**src/rtl/conv_bus_pkg.sv**
```systemverilog
// conv_bus_pkg: shared widths, ids and types for the conv write-bus arbiter
package conv_bus_pkg;
  localparam int ADDR_W = 28;
  localparam int ID_W = 4;
  localparam int LEN_W = 4;
  localparam logic [ID_W-1:0] CONV_WR_ID = 4'h2;
  typedef enum logic [1:0] {IDLE, ADDR, DATA, DRAIN} arb_state_e;
  typedef struct packed {
    logic [ADDR_W-1:0] addr;
    logic ap;
    logic [ID_W-1:0] id;
    logic [LEN_W-1:0] len;
  } aw_req_t;
endpackage

```
**src/rtl/rr_arbiter.sv**
```systemverilog
// rr_arbiter: combinational round-robin pick, searching from ptr upward with wrap
module rr_arbiter #(
  parameter int N = 4,
  parameter int IW = $clog2(N)
) (
  input  logic [N-1:0]  req_i,
  input  logic [IW-1:0] ptr_i,
  output logic [N-1:0]  gnt_o,
  output logic [IW-1:0] idx_o
);
  logic [IW:0] j;
  always_comb begin
    gnt_o = '0;
    idx_o = '0;
    j = '0;
    for (int k = 0; k < N; k++) begin
      j = (IW+1)'(ptr_i) + (IW+1)'(k);
      if (j >= (IW+1)'(N)) j = j - (IW+1)'(N);
      if (!(|gnt_o) && req_i[j[IW-1:0]]) begin
        gnt_o[j[IW-1:0]] = 1'b1;
        idx_o = j[IW-1:0];
      end
    end
  end
endmodule

```
**src/rtl/conv_wr_bus_arbiter.sv**
```systemverilog
// conv_wr_bus_arbiter: round-robin share of one AW+W bus port between NREQ conv write bridges
module conv_wr_bus_arbiter
  import conv_bus_pkg::*;
#(
  parameter int NREQ = 4,
  parameter int WIDTH = 32,
  parameter int WR_LAT = 2,
  parameter int TIMEOUT = 255
) (
  input  logic                    clk,
  input  logic                    rst,
  input  logic [NREQ*ADDR_W-1:0]  req_awaddr,
  input  logic [NREQ-1:0]         req_awuser_ap,
  input  logic [NREQ*ID_W-1:0]    req_awuser_id,
  input  logic [NREQ*LEN_W-1:0]   req_awlen,
  input  logic [NREQ-1:0]         req_awvalid,
  output logic [NREQ-1:0]         req_awready,
  input  logic [NREQ*WIDTH-1:0]   req_wdata,
  input  logic [NREQ*WIDTH/8-1:0] req_wstrb,
  output logic [NREQ-1:0]         req_wready,
  output logic [NREQ-1:0]         req_wuser_last,
  output logic [ADDR_W-1:0]       awaddr,
  output logic                    awuser_ap,
  output logic [ID_W-1:0]         awuser_id,
  output logic [LEN_W-1:0]        awlen,
  output logic                    awvalid,
  input  logic                    awready,
  output logic [WIDTH-1:0]        wdata,
  output logic [WIDTH/8-1:0]      wstrb,
  input  logic                    wready,
  input  logic [ID_W-1:0]         wuser_id,
  input  logic                    wuser_last,
  output logic [NREQ-1:0]         grant,
  output logic                    err_len,
  output logic                    err_timeout
);
  localparam int IW = $clog2(NREQ);
  localparam int TW = $clog2(TIMEOUT + 1);
  localparam int DW = $clog2(WR_LAT + 2);
  localparam int SW = WIDTH / 8;
  arb_state_e state_q;
  logic [NREQ-1:0] grant_q, req_awready_q, arb_gnt;
  logic [IW-1:0] gidx_q, ptr_q, arb_idx, nxt_ptr;
  aw_req_t txn_q, arb_req;
  logic awvalid_q, err_len_q, err_timeout_q, act, match, wdog_hit;
  logic [LEN_W-1:0] beat_q;
  logic [DW-1:0] drain_q;
  logic [TW-1:0] wdog_q;
  rr_arbiter #(.N(NREQ)) u_rr (.req_i(req_awvalid), .ptr_i(ptr_q), .gnt_o(arb_gnt), .idx_o(arb_idx));
  assign arb_req = {req_awaddr[arb_idx*ADDR_W +: ADDR_W], req_awuser_ap[arb_idx],
                    req_awuser_id[arb_idx*ID_W +: ID_W], req_awlen[arb_idx*LEN_W +: LEN_W]};
  assign nxt_ptr = gidx_q == IW'(NREQ - 1) ? '0 : gidx_q + 1'b1;
  assign wdog_hit = wdog_q == TW'(TIMEOUT - 1);
  assign act = state_q == DATA || state_q == DRAIN;
  assign match = act && wready && wuser_id == txn_q.id;
  // txn_q keeps id/len for the data phase, so the bus AW fields are gated by awvalid
  assign awaddr = awvalid_q ? txn_q.addr : '0;
  assign awuser_ap = awvalid_q & txn_q.ap;
  assign awuser_id = awvalid_q ? txn_q.id : '0;
  assign awlen = awvalid_q ? txn_q.len : '0;
  assign awvalid = awvalid_q;
  assign wdata = act ? req_wdata[gidx_q*WIDTH +: WIDTH] : '0;
  assign wstrb = act ? req_wstrb[gidx_q*SW +: SW] : '0;
  assign req_wready = match ? grant_q : '0;
  assign req_wuser_last = match && wuser_last ? grant_q : '0;
  assign req_awready = req_awready_q;
  assign grant = grant_q;
  assign err_len = err_len_q;
  assign err_timeout = err_timeout_q;
  always_ff @(posedge clk) begin
    if (rst) begin
      state_q <= IDLE;
      grant_q <= '0;
      gidx_q <= '0;
      ptr_q <= '0;
      txn_q <= '0;
      awvalid_q <= 1'b0;
      req_awready_q <= '0;
      beat_q <= '0;
      drain_q <= '0;
      wdog_q <= '0;
      err_len_q <= 1'b0;
      err_timeout_q <= 1'b0;
    end else begin
      req_awready_q <= '0;
      err_len_q <= 1'b0;
      err_timeout_q <= 1'b0;
      case (state_q)
        IDLE: if (|req_awvalid) begin
          state_q <= ADDR;
          grant_q <= arb_gnt;
          gidx_q <= arb_idx;
          txn_q <= arb_req;
          awvalid_q <= 1'b1;
          wdog_q <= '0;
        end
        ADDR: if (awready) begin
          state_q <= DATA;
          awvalid_q <= 1'b0;
          req_awready_q <= grant_q;
          ptr_q <= nxt_ptr;
          beat_q <= '0;
          wdog_q <= '0;
        end else if (wdog_hit) begin
          state_q <= IDLE;
          awvalid_q <= 1'b0;
          grant_q <= '0;
          ptr_q <= nxt_ptr;
          err_timeout_q <= 1'b1;
          wdog_q <= '0;
        end else wdog_q <= wdog_q + 1'b1;
        DATA: if (match) begin
          beat_q <= beat_q == '1 ? beat_q : beat_q + 1'b1;
          wdog_q <= '0;
          if (wuser_last) begin
            err_len_q <= ({1'b0, beat_q} + 5'd1) != {1'b0, txn_q.len};
            drain_q <= DW'(WR_LAT);
            state_q <= DRAIN;
          end else err_len_q <= beat_q == txn_q.len;
        end else if (wdog_hit) begin
          state_q <= IDLE;
          grant_q <= '0;
          err_timeout_q <= 1'b1;
          wdog_q <= '0;
        end else wdog_q <= wdog_q + 1'b1;
        default: if (drain_q == '0) begin
          state_q <= IDLE;
          grant_q <= '0;
          wdog_q <= '0;
        end else drain_q <= drain_q - 1'b1;
      endcase
    end
  end
endmodule
```
**config.mk**
```make
export PLATFORM = ihp-sg13g2
export DESIGN_NAME = conv_wr_bus_arbiter
export DESIGN_NICKNAME = d
export VERILOG_FILES = /design/src/rtl/conv_bus_pkg.sv /design/src/rtl/rr_arbiter.sv /design/src/rtl/conv_wr_bus_arbiter.sv
export SDC_FILE = /design/constraint.sdc
export NUM_CORES = 1
export LEC_CHECK = 0
export ABC_AREA = 0
export ABC_CLOCK_PERIOD_IN_PS = 1450
export BUFFER_PORTS_ARGS = -buffer_cell sg13g2_buf_2
export CAP_MARGIN = 20
export CORE_UTILIZATION = 45
export DETAILED_ROUTE_END_ITERATION = 12
export GPL_ROUTABILITY_DRIVEN = 0
export GPL_TIMING_DRIVEN = 0
export PLACE_DENSITY = 0.86
export RECOVER_POWER = 100
export SLEW_MARGIN = 20
export SYNTH_ARGS = -nofsm -noshare
export SYNTH_HDL_FRONTEND = slang
export SYNTH_SLANG_ARGS = --single-unit
```
**constraint.sdc**
```tcl
create_clock -name clk -period 1.45 [get_ports clk]
set_clock_uncertainty 0.05 [all_clocks]
set_input_delay 0.29 -clock clk [delete_from_list [all_inputs] [get_ports clk]]
set_output_delay 0.29 -clock clk [all_outputs]
set_load 0.05 [all_outputs]
```
==> results.toml, run 1 <==
[status]
outcome = "finished, violations left"
violations = "fanout limit, setup timing"

[floorplan]
coreArea_um2 = 25700
tapCellCount = 0
die_area_um2 = 39000
initial_core_util = 0.462
io_pins = 397
rows = 42
die_w_um = 197
die_y_um = 197

[timing]
drv_fanout = 1
max_freq_mhz = 607
hold_violations = 0
layout_worst_path_cycle_share = 1.14
worst_slack_ns = -0.197
rsz0062_at_grt = "yes"
relSlewSlack = 0.866
fin_hold_ws_ns = 0.155
setup_violations = 89
max_slew.worst_pin.slew_ns = 0.335
slew_viol_final = 0
period_minus_slack_ns = 1.65

[route]
wl_um = 55100
wl_metal2_um = 25900
dr_wl_metal4_um = 7360
vias = 9551
metal3_length_um = 21800
drc_errors = 0
wire_per_inst_um = 39.4
drt_first_pass_iters = 5
viasPerCell = 6.83
drtIter0Drc = 969
ant_nets = 0

[layout]
n_antenna_cell = 0
layout-drive-gt1-share = 0.447
fin_nets = 1694
fillerInstances = 975
areaGrowthSynthToFinish_pct = 70.8
utilization = 0.790

[synth]
ys_ff_latch = 68
yosys.area.top_type = "dfrbpq_1"
ys_seq_area_frac = 0.280
synth.area.top_cells = "dfrbpq_1, mux4_1, and2_1, nand3b_1, o21ai_1"
synth.most_common_cell = "and2_1"
synth_cell_type_count = 40
synth_area_per_cell_um2 = 15.0
synthCells = 790
synth.top_cell.area_share = 0.280
synth_flop_cell = "dfrbpq_1"
ys_top_cells_by_count = "and2_1, o21ai_1, nand3b_1, dfrbpq_1, a21oi_1"
ys_warn_count = 1
syn-cell-area_um2 = 11900

[critical_path]
critical_path_class = "flop to output port"
critPathArrivalTime_ns = 1.31
worstPathMaxFanout = 5
r2r_setup_slack_ns = -0.17
r2r-end = "txn_q[32]$_SDFFE_PP0P_"
required_ns = 1.11
crit_path_start_kind = "flop"
end_kind = "output port"
reg2regPathDepth = 12
r2r_start = "state_q[1]$_SDFFE_PP0P_"

[flow_run]
max-cap-violations = 0

[clocking]
clk_pin_slew_ns = 0.03
cts_tree = "done"
hold_buffers = 0
clk_latency_ns = 0.30
h-tree-depth = 4
clock_path_buffers = 2
cts.sinks = 68
cts_buffers = 17
cts_root_buf = "buf_8"

[min_path]
hp-class = "input port to flop"
hold_depth = 2
hold_end = "beat_q[3]$_SDFFE_PP0P_"
hp-start = "awready"

[global_route]
first_global_vias = 8811
grt_overflow_total = 0
grt.total_usage = 0.171
antenna_found_initial = 0
grt_first_pass_wirelength_um = 73200
grt_max_degree = 17

[pwr]
leakagePower_nw = 583
p_per_area_nw_per_um2 = 393
irDropWorstVdd_mv = 9.22

[placed_design]
port_buffers = 392
dp_slack_ns = -0.704
hpwl_um = 37100
-- per-stage QoR --
step | instance area (um2) | power [mW] | instances | setup TNS [ns]
global route | 20300 | 8.20 | 1399 | -14.04
finish | 20300 | 7.97 | 1399 | -8.79
CTS | 19800 | 7.69 | 1378 | -3.55
detailed placement | 16500 | 4.79 | 1327 | -34.96
global placement | 15900 | 4.64 | 1249 | -1.77
floorplan | 12400 | 4.06 | 857 | -0.0885
-- layout make-up --
class / count / area (um2) / share of cell area
plain buffers: 88 / 1500 / 0.0737
flip-flops and latches: 68 / 3350 / 0.165
multi-input cells: 606 / 7550 / 0.372
clock buffers: 17 / 749 / 0.0369
clock inverters: 12 / 65.3 / 0.00322
tie cells: 68 / 494 / 0.0243
inverters: 22 / 123 / 0.00608
repair buffers: 518 / 6460 / 0.319
-- routing by layer --
metal	GRT usage	up-vias	share of wire
Metal2	0.432	4549	0.47
Metal3	0.245	865	0.40
Metal4	0.0293	16	0.13
Metal5	0	-	0.0016
Metal1	-	4121	-
-- worst max-delay path, stage by stage, from the launching register on --
cell and delay, ns:
dfrbpq_2 0.20, xor2_1 0.12, nor3_2 0.15, and2_2 0.17, nand2_2 0.14, nor2_2 0.11, buf_8 0.11
-- where the power goes --
part           internal, mW  total [mW]  switching, mW
clock network          1.68        2.44          0.768
registers              2.77        2.84         0.0724
logic                  1.42        2.68           1.26
-- how the worst max path moves through the flow --
| stage | end | startpoint | depth (start not counted) | slack [ns] |
|---|---|---|---|---|
| 5_1_grt | grant[2]$_SDFFE_PP0P_ | state_q[1]$_SDFFE_PP0P_ | 12 | -0.26 |
| 3_3_place_gp | wstrb[2] | gidx_q[0]$_SDFFE_PP0P_ | 6 | -0.09 |
| 4_1_cts | req_wready[2] | state_q[1]$_SDFFE_PP0P_ | 8 | -0.14 |
| 2_1_floorplan | req_wuser_last[0] | wuser_id[3] | 6 | -0.02 |
| 3_5_place_dp | txn_q[4]$_SDFFE_PP0P_ | req_awvalid[2] | 12 | -0.70 |
| 6_report | req_wuser_last[1] | txn_q[6]$_SDFFE_PP0P_ | 6 | -0.20 |
-- repair_timing --
item | 4_1_cts | 5_1_grt
pin swaps | 42 | 50
setup endpoints to repair | 118 | 115
gates resized for setup | 339 | 76
setup buffers | 27 | 22
-- cells in the final DEF (no fill, tap or decap), types with 29 or more instances in the layout --
cell type / instances
a21oi_1: 29
a21oi_2: 34
a221oi_1: 44
and2_1: 95
buf_1: 81
buf_16: 43
buf_2: 366
buf_4: 32
buf_8: 101
dfrbpq_1: 59
inv_1: 32
mux4_1: 36
nand2_1: 32
nand3b_1: 77
o21ai_1: 93
or3_1: 37
tiehi: 68
-- flip-flops by register name, summed over array words and instances (netlist names) --
| register | cells |
|---|---|
| awvalid | 1 |
| grant | 4 |
| wdog_q | 8 |
| err_timeout | 1 |
| req_awready | 4 |
| drain_q | 2 |
| gidx_q | 2 |
| txn_q | 37 |
| beat_q | 4 |
| err_len | 1 |
| ptr_q | 2 |
| state_q | 2 |
-- cell families after synthesis --
logic type	after synthesis	share of synthesized area
flip-flops	68	0.280
AO/OA/AOI/OAI	207	0.180
AND/OR/NAND/NOR	350	0.303
other	1	0.000611
multiplexers	38	0.119
XOR/XNOR	11	0.0134
buffers and inverters	115	0.104
Power figures use the tool's default switching activity.
==> inputs of run 2 (changes only) <==
--- a/config.mk
+++ b/config.mk
@@ -5,15 +5,15 @@
 export SDC_FILE = /design/constraint.sdc
 export NUM_CORES = 1
 export LEC_CHECK = 0
-export ABC_AREA = 0
-export ABC_CLOCK_PERIOD_IN_PS = 1450
+export ABC_AREA = 1
+export ABC_CLOCK_PERIOD_IN_PS = 2000
 export BUFFER_PORTS_ARGS = -buffer_cell sg13g2_buf_2
 export CAP_MARGIN = 20
 export CORE_UTILIZATION = 45
 export DETAILED_ROUTE_END_ITERATION = 12
 export GPL_ROUTABILITY_DRIVEN = 0
 export GPL_TIMING_DRIVEN = 0
-export PLACE_DENSITY = 0.86
+export PLACE_DENSITY = 0.84
 export RECOVER_POWER = 100
 export SLEW_MARGIN = 20
 export SYNTH_ARGS = -nofsm -noshare
==> constraint.sdc (replaced) <==
create_clock -name clk -period 2 [get_ports clk]
set_clock_uncertainty 0.05 [all_clocks]
set_input_delay 0.4 -clock clk [delete_from_list [all_inputs] [get_ports clk]]
set_output_delay 0.4 -clock clk [all_outputs]
set_load 0.05 [all_outputs]
==> run 2 against run 1 <==
Against the previous run:
- highest routed layer unchanged
- clock-buffer cell count did not move
- total power fell by 2.6%
- die area rose by 7.8%
- clock power fell by 29%
- critical path type is now flop to flop
- hold slack improved by 0.098 ns
- via count rose by 1.7%
- synthesized cell count rose by 48%
- sequential cell count did not move
- largest power group is now combinational cells
- first-iteration DRC count fell by 36%
- the flow still finishes with violations (fanout limit, setup timing)
- core utilization fell by 9.8 points
==> results.toml, run 2 <==
[clocking]
h-tree-depth = 4
cts.sinks = 68
clk_pin_slew_ns = 0.03
cts_root_buf = "buf_8"
cts_tree = "done"
clock_path_buffers = 2
cts_buffers = 17
clk_latency_ns = 0.30
hold_buffers = 0

[layout]
layout-drive-gt1-share = 0.322
fin_cells = 1765
fillerInstances = 1474
areaGrowthSynthToFinish_pct = 50.0
fin_nets = 2060
layout_common_cells = "buf_2, inv_1, nand3_1"
final_common_cell = "buf_2"
largestRegisters = "txn_q: 37 flops, wdog_q: 8 flops"
largest_reg_flops = 37
top_register = "txn_q"
utilization = 0.692
n_antenna_cell = 0

[critical_path]
end_kind = "flop"
r2r-end = "txn_q[27]$_SDFFE_PP0P_"
critical_path_class = "flop to flop"
worstPathMaxFanout = 8
r2r_start = "ptr_q[0]$_SDFFE_PP0P_"
worstPathCellList = "inv_4 -> buf_8 -> buf_16 -> nand2_2 -> nand3_1 -> nand2_2 -> nand2_2 -> buf_2 -> nor3_2 -> nor2_2 -> nor2b_2 -> nand3_1 -> buf_4 -> nand2_2 -> buf_16 -> buf_16 -> buf_16 -> buf_16 -> nand2b_1 -> nand3_1 -> nor2b_2 -> nor2b_2"
cp_top_family = "simple AND/OR/NAND/NOR gates"
reg2regPathDepth = 22
critPathArrivalTime_ns = 2.21
slowest_stage = "dfrbpq_2"
r2r_setup_slack_ns = -0.08
critPathBufInv = 9
required_ns = 2.13
crit_path_start_kind = "flop"
crit_top_cell = "buf_16"
slowest_delay_ns = 0.21

[min_path]
hold_end = "drain_q[0]$_SDFFE_PP0P_"
hp-start = "drain_q[0]$_SDFFE_PP0P_"
hp-class = "flop to flop"
hold_depth = 2

[timing]
max_slew.worst_pin.slew_ns = 0.317
setup_tns_ns = -1.27
slew_viol_final = 0
period_minus_slack_ns = 2.08
rsz0062_at_grt = "yes"
layout_worst_path_cycle_share = 1.04
worst_slack_ns = -0.0796
hold_violations = 0
setup_violations = 32
relSlewSlack = 0.874
max_freq_mhz = 481
drv_fanout = 1

[floorplan]
die_y_um = 205
die_w_um = 205
io_pins = 397
rows = 44
die_area_um2 = 42000
tapCellCount = 0
initial_core_util = 0.461
coreArea_um2 = 28200

[status]
violations = "fanout limit, setup timing"
outcome = "finished, violations left"

[placed_design]
dpl.cell_count = 1713
hpwl_um = 38800
port_buffers = 395
dp_slack_ns = -0.783

[global_route]
first_global_vias = 9192
grt.total_usage = 0.142
grt_max_degree = 17
grt_first_pass_wirelength_um = 66700
grt_overflow_total = 0
antenna_found_initial = 0

[synth]
ys_warn_count = 1
synth_compound_area_frac = 0.118
synth_flop_cell = "dfrbpq_1"
synthCells = 1172
synth.area.top_cells = "dfrbpq_1, nand3_1, nand2_1, inv_1, a21oi_1"
synth_xor_area_frac = 0.0145
ys_ff_latch = 68
synth_cell_type_count = 33
synth_area_per_cell_um2 = 11.1
syn-cell-area_um2 = 13000
synth.top_cell.area_share = 0.256
synthMuxAreaShare = 0
synth_comb_area_leader = "simple AND/OR/NAND/NOR gates"
yosys.area.top_type = "dfrbpq_1"
ys_seq_area_frac = 0.256
yosys.area_share.simple = 0.447
synth.most_common_cell = "inv_1"
ys_top_cells_by_count = "inv_1, nand2_1, nand3_1, a21oi_1, nand2b_1"

[route]
wire_per_inst_um = 26.7
ant_nets = 0
wl_metal2_um = 22000
vias = 9712
viasPerCell = 5.50
drc_errors = 0
dr_wl_metal4_um = 3390
drt_first_pass_iters = 4
metal3_length_um = 21600
highest_layer = "Metal5"
wl_um = 47100
drtIter0Drc = 620

[pwr]
leakagePower_nw = 697
irDropWorstVdd_mv = 8.00
p_per_area_nw_per_um2 = 398

[flow_run]
max-cap-violations = 0
## run 2: worst reg2reg max path, stage by stage, from the launching register on
cell and delay (ns):
dfrbpq_2 0.21, inv_4 0.04, buf_8 0.07, buf_16 0.07, nand2_2 0.03, nand3_1 0.10
nand2_2 0.08, nand2_2 0.08, buf_2 0.10, nor3_2 0.12, nor2_2 0.06, nor2b_2 0.10
nand3_1 0.06, buf_4 0.10, nand2_2 0.09, buf_16 0.10, buf_16 0.08, buf_16 0.08
buf_16 0.07, nand2b_1 0.04, nand3_1 0.10, nor2b_2 0.11, nor2b_2 0.04
## run 2: area by class of cell
class / instances / area, um2 / area share
Sequential cell: 68 / 3330 / 0.171
Clock inverter: 12 / 65.3 / 0.00335
Multi-Input combinational cell: 821 / 7650 / 0.392
Timing Repair Buffer: 499 / 5070 / 0.260
Buffer: 80 / 1030 / 0.0526
Inverter: 200 / 1120 / 0.0574
Tie cell: 68 / 494 / 0.0253
Clock buffer: 17 / 749 / 0.0384
## run 2: worst max-delay path by stage
stage | start | to | slack, ns | depth (start not counted)
6_report | ptr_q[0]$_SDFFE_PP0P_ | txn_q[27]$_SDFFE_PP0P_ | -0.08 | 22
5_1_grt | ptr_q[0]$_SDFFE_PP0P_ | txn_q[36]$_SDFFE_PP0P_ | -0.20 | 23
4_1_cts | ptr_q[0]$_SDFFE_PP0P_ | txn_q[2]$_SDFFE_PP0P_ | -0.02 | 22
3_5_place_dp | ptr_q[1]$_SDFFE_PP0P_ | txn_q[17]$_SDFFE_PP0P_ | -0.78 | 23
3_3_place_gp | req_awvalid[3] | txn_q[27]$_SDFFE_PP0P_ | 0.01 | 17
2_1_floorplan | wuser_id[1] | req_wuser_last[0] | 0.25 | 7
## run 2: kinds of logic (layout without fill, tap and decap cells)
family          after synthesis  in the layout
compound gates              168            168
xor+xnor                     13             13
buf+inv                     282            808
flops                        68             68
other cells                   1             68
simple gates                640            640
## run 2: per-stage QoR
step	hold slack (ns)	instance area [um2]	power, mW
2_1_floorplan	0.230	13500	4.38
3_3_place_gp	0.246	17100	5.14
3_5_place_dp	0.246	17600	5.40
4_1_cts	0.255	19100	7.47
5_1_grt	0.266	19500	8.11
6_report	0.253	19500	7.76
## run 2: power breakdown
part / switching, mW / total (mW) / internal, mW
clock network: 0.526 / 1.74 / 1.21
registers: 0.100 / 2.26 / 2.16
logic: 1.99 / 3.76 / 1.78
## run 2: repair_timing
item                       4_1_cts  5_1_grt
gates resized for setup         94       73
pin swaps                       11       26
setup endpoints to repair       49       88
setup buffers                   19       15
## run 2: routing by layer
metal	up-vias	global-route usage
Metal5	-	0.000669
Metal4	8	0.00382
Metal3	501	0.232
Metal2	4347	0.343
Metal1	4856	-
==> inputs of run 3 (changes only) <==
--- a/config.mk
+++ b/config.mk
@@ -6,14 +6,15 @@
 export NUM_CORES = 1
 export LEC_CHECK = 0
 export ABC_AREA = 1
-export ABC_CLOCK_PERIOD_IN_PS = 2000
+export ABC_CLOCK_PERIOD_IN_PS = 2100
 export BUFFER_PORTS_ARGS = -buffer_cell sg13g2_buf_2
 export CAP_MARGIN = 20
-export CORE_UTILIZATION = 45
+export CORE_UTILIZATION = 50
+export CTS_BUF_LIST = sg13g2_buf_8 sg13g2_buf_16
 export DETAILED_ROUTE_END_ITERATION = 12
 export GPL_ROUTABILITY_DRIVEN = 0
 export GPL_TIMING_DRIVEN = 0
-export PLACE_DENSITY = 0.84
+export PLACE_DENSITY = 0.92
 export RECOVER_POWER = 100
 export SLEW_MARGIN = 20
 export SYNTH_ARGS = -nofsm -noshare
==> constraint.sdc (replaced) <==
create_clock -name clk -period 2.1 [get_ports clk]
set_clock_uncertainty 0.05 [all_clocks]
set_input_delay 0.42 -clock clk [delete_from_list [all_inputs] [get_ports clk]]
set_output_delay 0.42 -clock clk [all_outputs]
set_load 0.05 [all_outputs]
==> run 3 against run 2 <==
Against the previous run:
- the run ends with fanout limit unresolved
- sequential cell count did not move
- clock power decreased by 5%
- global-route usage rose by 1.1 points
- via count rose by 3.0%
- final area down 0.88%
- non-clock buffer count shrank 3
- total power is 5.8% lower
- core utilization up 6.5 points
- clock-buffer cell count unchanged
- worst setup slack better by 0.089 ns
- fmax shrank 0.52%
- cell count decreased by 0.17%
- critical path type unchanged
==> results.toml, run 3 (synthesis gave the netlist of run 2 again) <==
[clocking]
cts_buffers = 17
clk_latency_ns = 0.30
h-tree-depth = 4
hold_buffers = 0
clock_path_buffers = 2
cts.sinks = 68
cts_root_buf = "buf_8"
cts_tree = "done"
clk_pin_slew_ns = 0.03

[critical_path]
cp-startpoint = "ptr_q[0]$_SDFFE_PP0P_"
r2r_start = "ptr_q[0]$_SDFFE_PP0P_"
crit_path_start_kind = "flop"
r2r_setup_slack_ns = 0.01
reg2regPathDepth = 23
critical_path_class = "flop to flop"
end_kind = "flop"
worstPathMaxFanout = 8
r2r-end = "txn_q[34]$_SDFFE_PP0P_"
required_ns = 2.23
critPathCapture = "txn_q[34]$_SDFFE_PP0P_"
critPathArrivalTime_ns = 2.22

[pwr]
p_per_area_nw_per_um2 = 378
leakagePower_nw = 552
irDropWorstVdd_mv = 15.7

[layout]
utilization = 0.757
fillerInstances = 1183
largest_reg_flops = 37
layout_common_cells = "buf_2, inv_1, nand3_1"
areaGrowthSynthToFinish_pct = 48.7
n_antenna_cell = 0
final_common_cell = "buf_2"
top_register = "txn_q"
largestRegisters = "txn_q: 37 flops, wdog_q: 8 flops"
layout-drive-gt1-share = 0.305
fin_nets = 2057

[flow_run]
max-cap-violations = 0

[route]
drt_first_pass_iters = 5
metal3_length_um = 20700
ant_nets = 0
viasPerCell = 5.68
vias = 10000
wl_metal2_um = 22200
wire_per_inst_um = 27.0
drc_errors = 0
wl_um = 47600
dr_wl_metal4_um = 4490
highest_layer = "Metal5"
drtIter0Drc = 781

[floorplan]
die_area_um2 = 38500
tapCellCount = 0
io_pins = 397
die_w_um = 196
die_y_um = 196
rows = 42
initial_core_util = 0.509
coreArea_um2 = 25500

[global_route]
antenna_found_initial = 0
first_global_vias = 9014
grt_max_degree = 17
grt_first_pass_wirelength_um = 66400
grt.total_usage = 0.153
grt_overflow_total = 0

[timing]
period_minus_slack_ns = 2.09
max_slew.worst_pin.slew_ns = 0.319
rsz0062_at_grt = "yes"
slew_viol_final = 0
max_freq_mhz = 478
hold_violations = 0
worst_slack_ns = 0.00956
layout_worst_path_cycle_share = 0.995
relSlewSlack = 0.873
setup_violations = 0
drv_fanout = 1

[min_path]
hp-class = "flop to flop"

[placed_design]
dp_slack_ns = -0.635
hpwl_um = 39000
port_buffers = 395

[status]
violations = "fanout limit"
outcome = "finished, violations left"
-- run 3: how the worst min path moves through the flow --
stage / start / end / slack (ns) / depth (start not counted)
after floorplan: wdog_q[3]$_SDFFE_PP0P_ / wdog_q[3]$_SDFFE_PP0P_ / 0.23 / 2
after global placement: wdog_q[3]$_SDFFE_PP0P_ / wdog_q[3]$_SDFFE_PP0P_ / 0.24 / 2
after detailed placement: drain_q[0]$_SDFFE_PP0P_ / drain_q[0]$_SDFFE_PP0P_ / 0.25 / 2
after CTS: beat_q[2]$_SDFFE_PP0P_ / beat_q[2]$_SDFFE_PP0P_ / 0.27 / 2
after global routing: beat_q[2]$_SDFFE_PP0P_ / beat_q[2]$_SDFFE_PP0P_ / 0.28 / 2
final: beat_q[2]$_SDFFE_PP0P_ / beat_q[2]$_SDFFE_PP0P_ / 0.27 / 2
-- run 3: repair_timing --
action | in CTS | in global routing
setup endpoints to repair | 47 | 58
pin swaps | 2 | 27
setup buffers | 2 | 19
gates cloned | 0 | 0
gates resized for setup | 48 | 85
-- run 3: critical path, cell delays in order (launching register included) --
cell	delay [ns]
dfrbpq_2	0.21
inv_4	0.04
buf_8	0.08
buf_16	0.07
nand2_1	0.04
nand2_2	0.06
nand2_2	0.04
nand2_2	0.10
nand3_1	0.08
nand2_1	0.08
nor2_2	0.06
nand2b_1	0.08
nor2_2	0.10
nand3_1	0.10
buf_4	0.10
buf_8	0.08
buf_8	0.08
buf_4	0.09
buf_8	0.09
nand3_1	0.05
nand3_1	0.12
nand2_1	0.07
nor2b_1	0.04
nor2b_1	0.06
-- run 3: cell type report --
| class | count | area (um2) | share of cell area |
|---|---|---|---|
| buffer | 81 | 1040 | 0.0540 |
| clock buffer | 17 | 749 | 0.0388 |
| clock inverter | 12 | 65.3 | 0.00338 |
| inverter | 200 | 1120 | 0.0579 |
| multi-input combinational | 821 | 7620 | 0.394 |
| sequential | 68 | 3330 | 0.172 |
| tie | 68 | 494 | 0.0255 |
| timing repair buffer | 495 | 4910 | 0.254 |
-- run 3: routing by layer --
metal,vias up,global-route usage
Metal3,686,0.240
Metal1,4841,-
Metal4,23,0.00622
Metal2,4450,0.380
Metal5,-,0
-- run 3: report_power, final --
group          total (mW)  internal [mW]  switching [mW]
clock network        1.65           1.16           0.491
logic                3.52           1.63            1.89
registers            2.15           2.05          0.0946
-- run 3: metrics by stage --
step | hold slack, ns | setup TNS, ns | std cells | cell area (um2) | power, mW
3_3_place_gp | 0.245 | 0 | 1634 | 17100 | 4.87
5_1_grt | 0.283 | -0.697 | 1762 | 19300 | 7.63
3_5_place_dp | 0.253 | -19.00 | 1713 | 17600 | 5.14
6_report | 0.268 | 0 | 1762 | 19300 | 7.31
4_1_cts | 0.266 | -0.0256 | 1744 | 18600 | 6.90
2_1_floorplan | 0.230 | 0 | 1239 | 13500 | 4.17
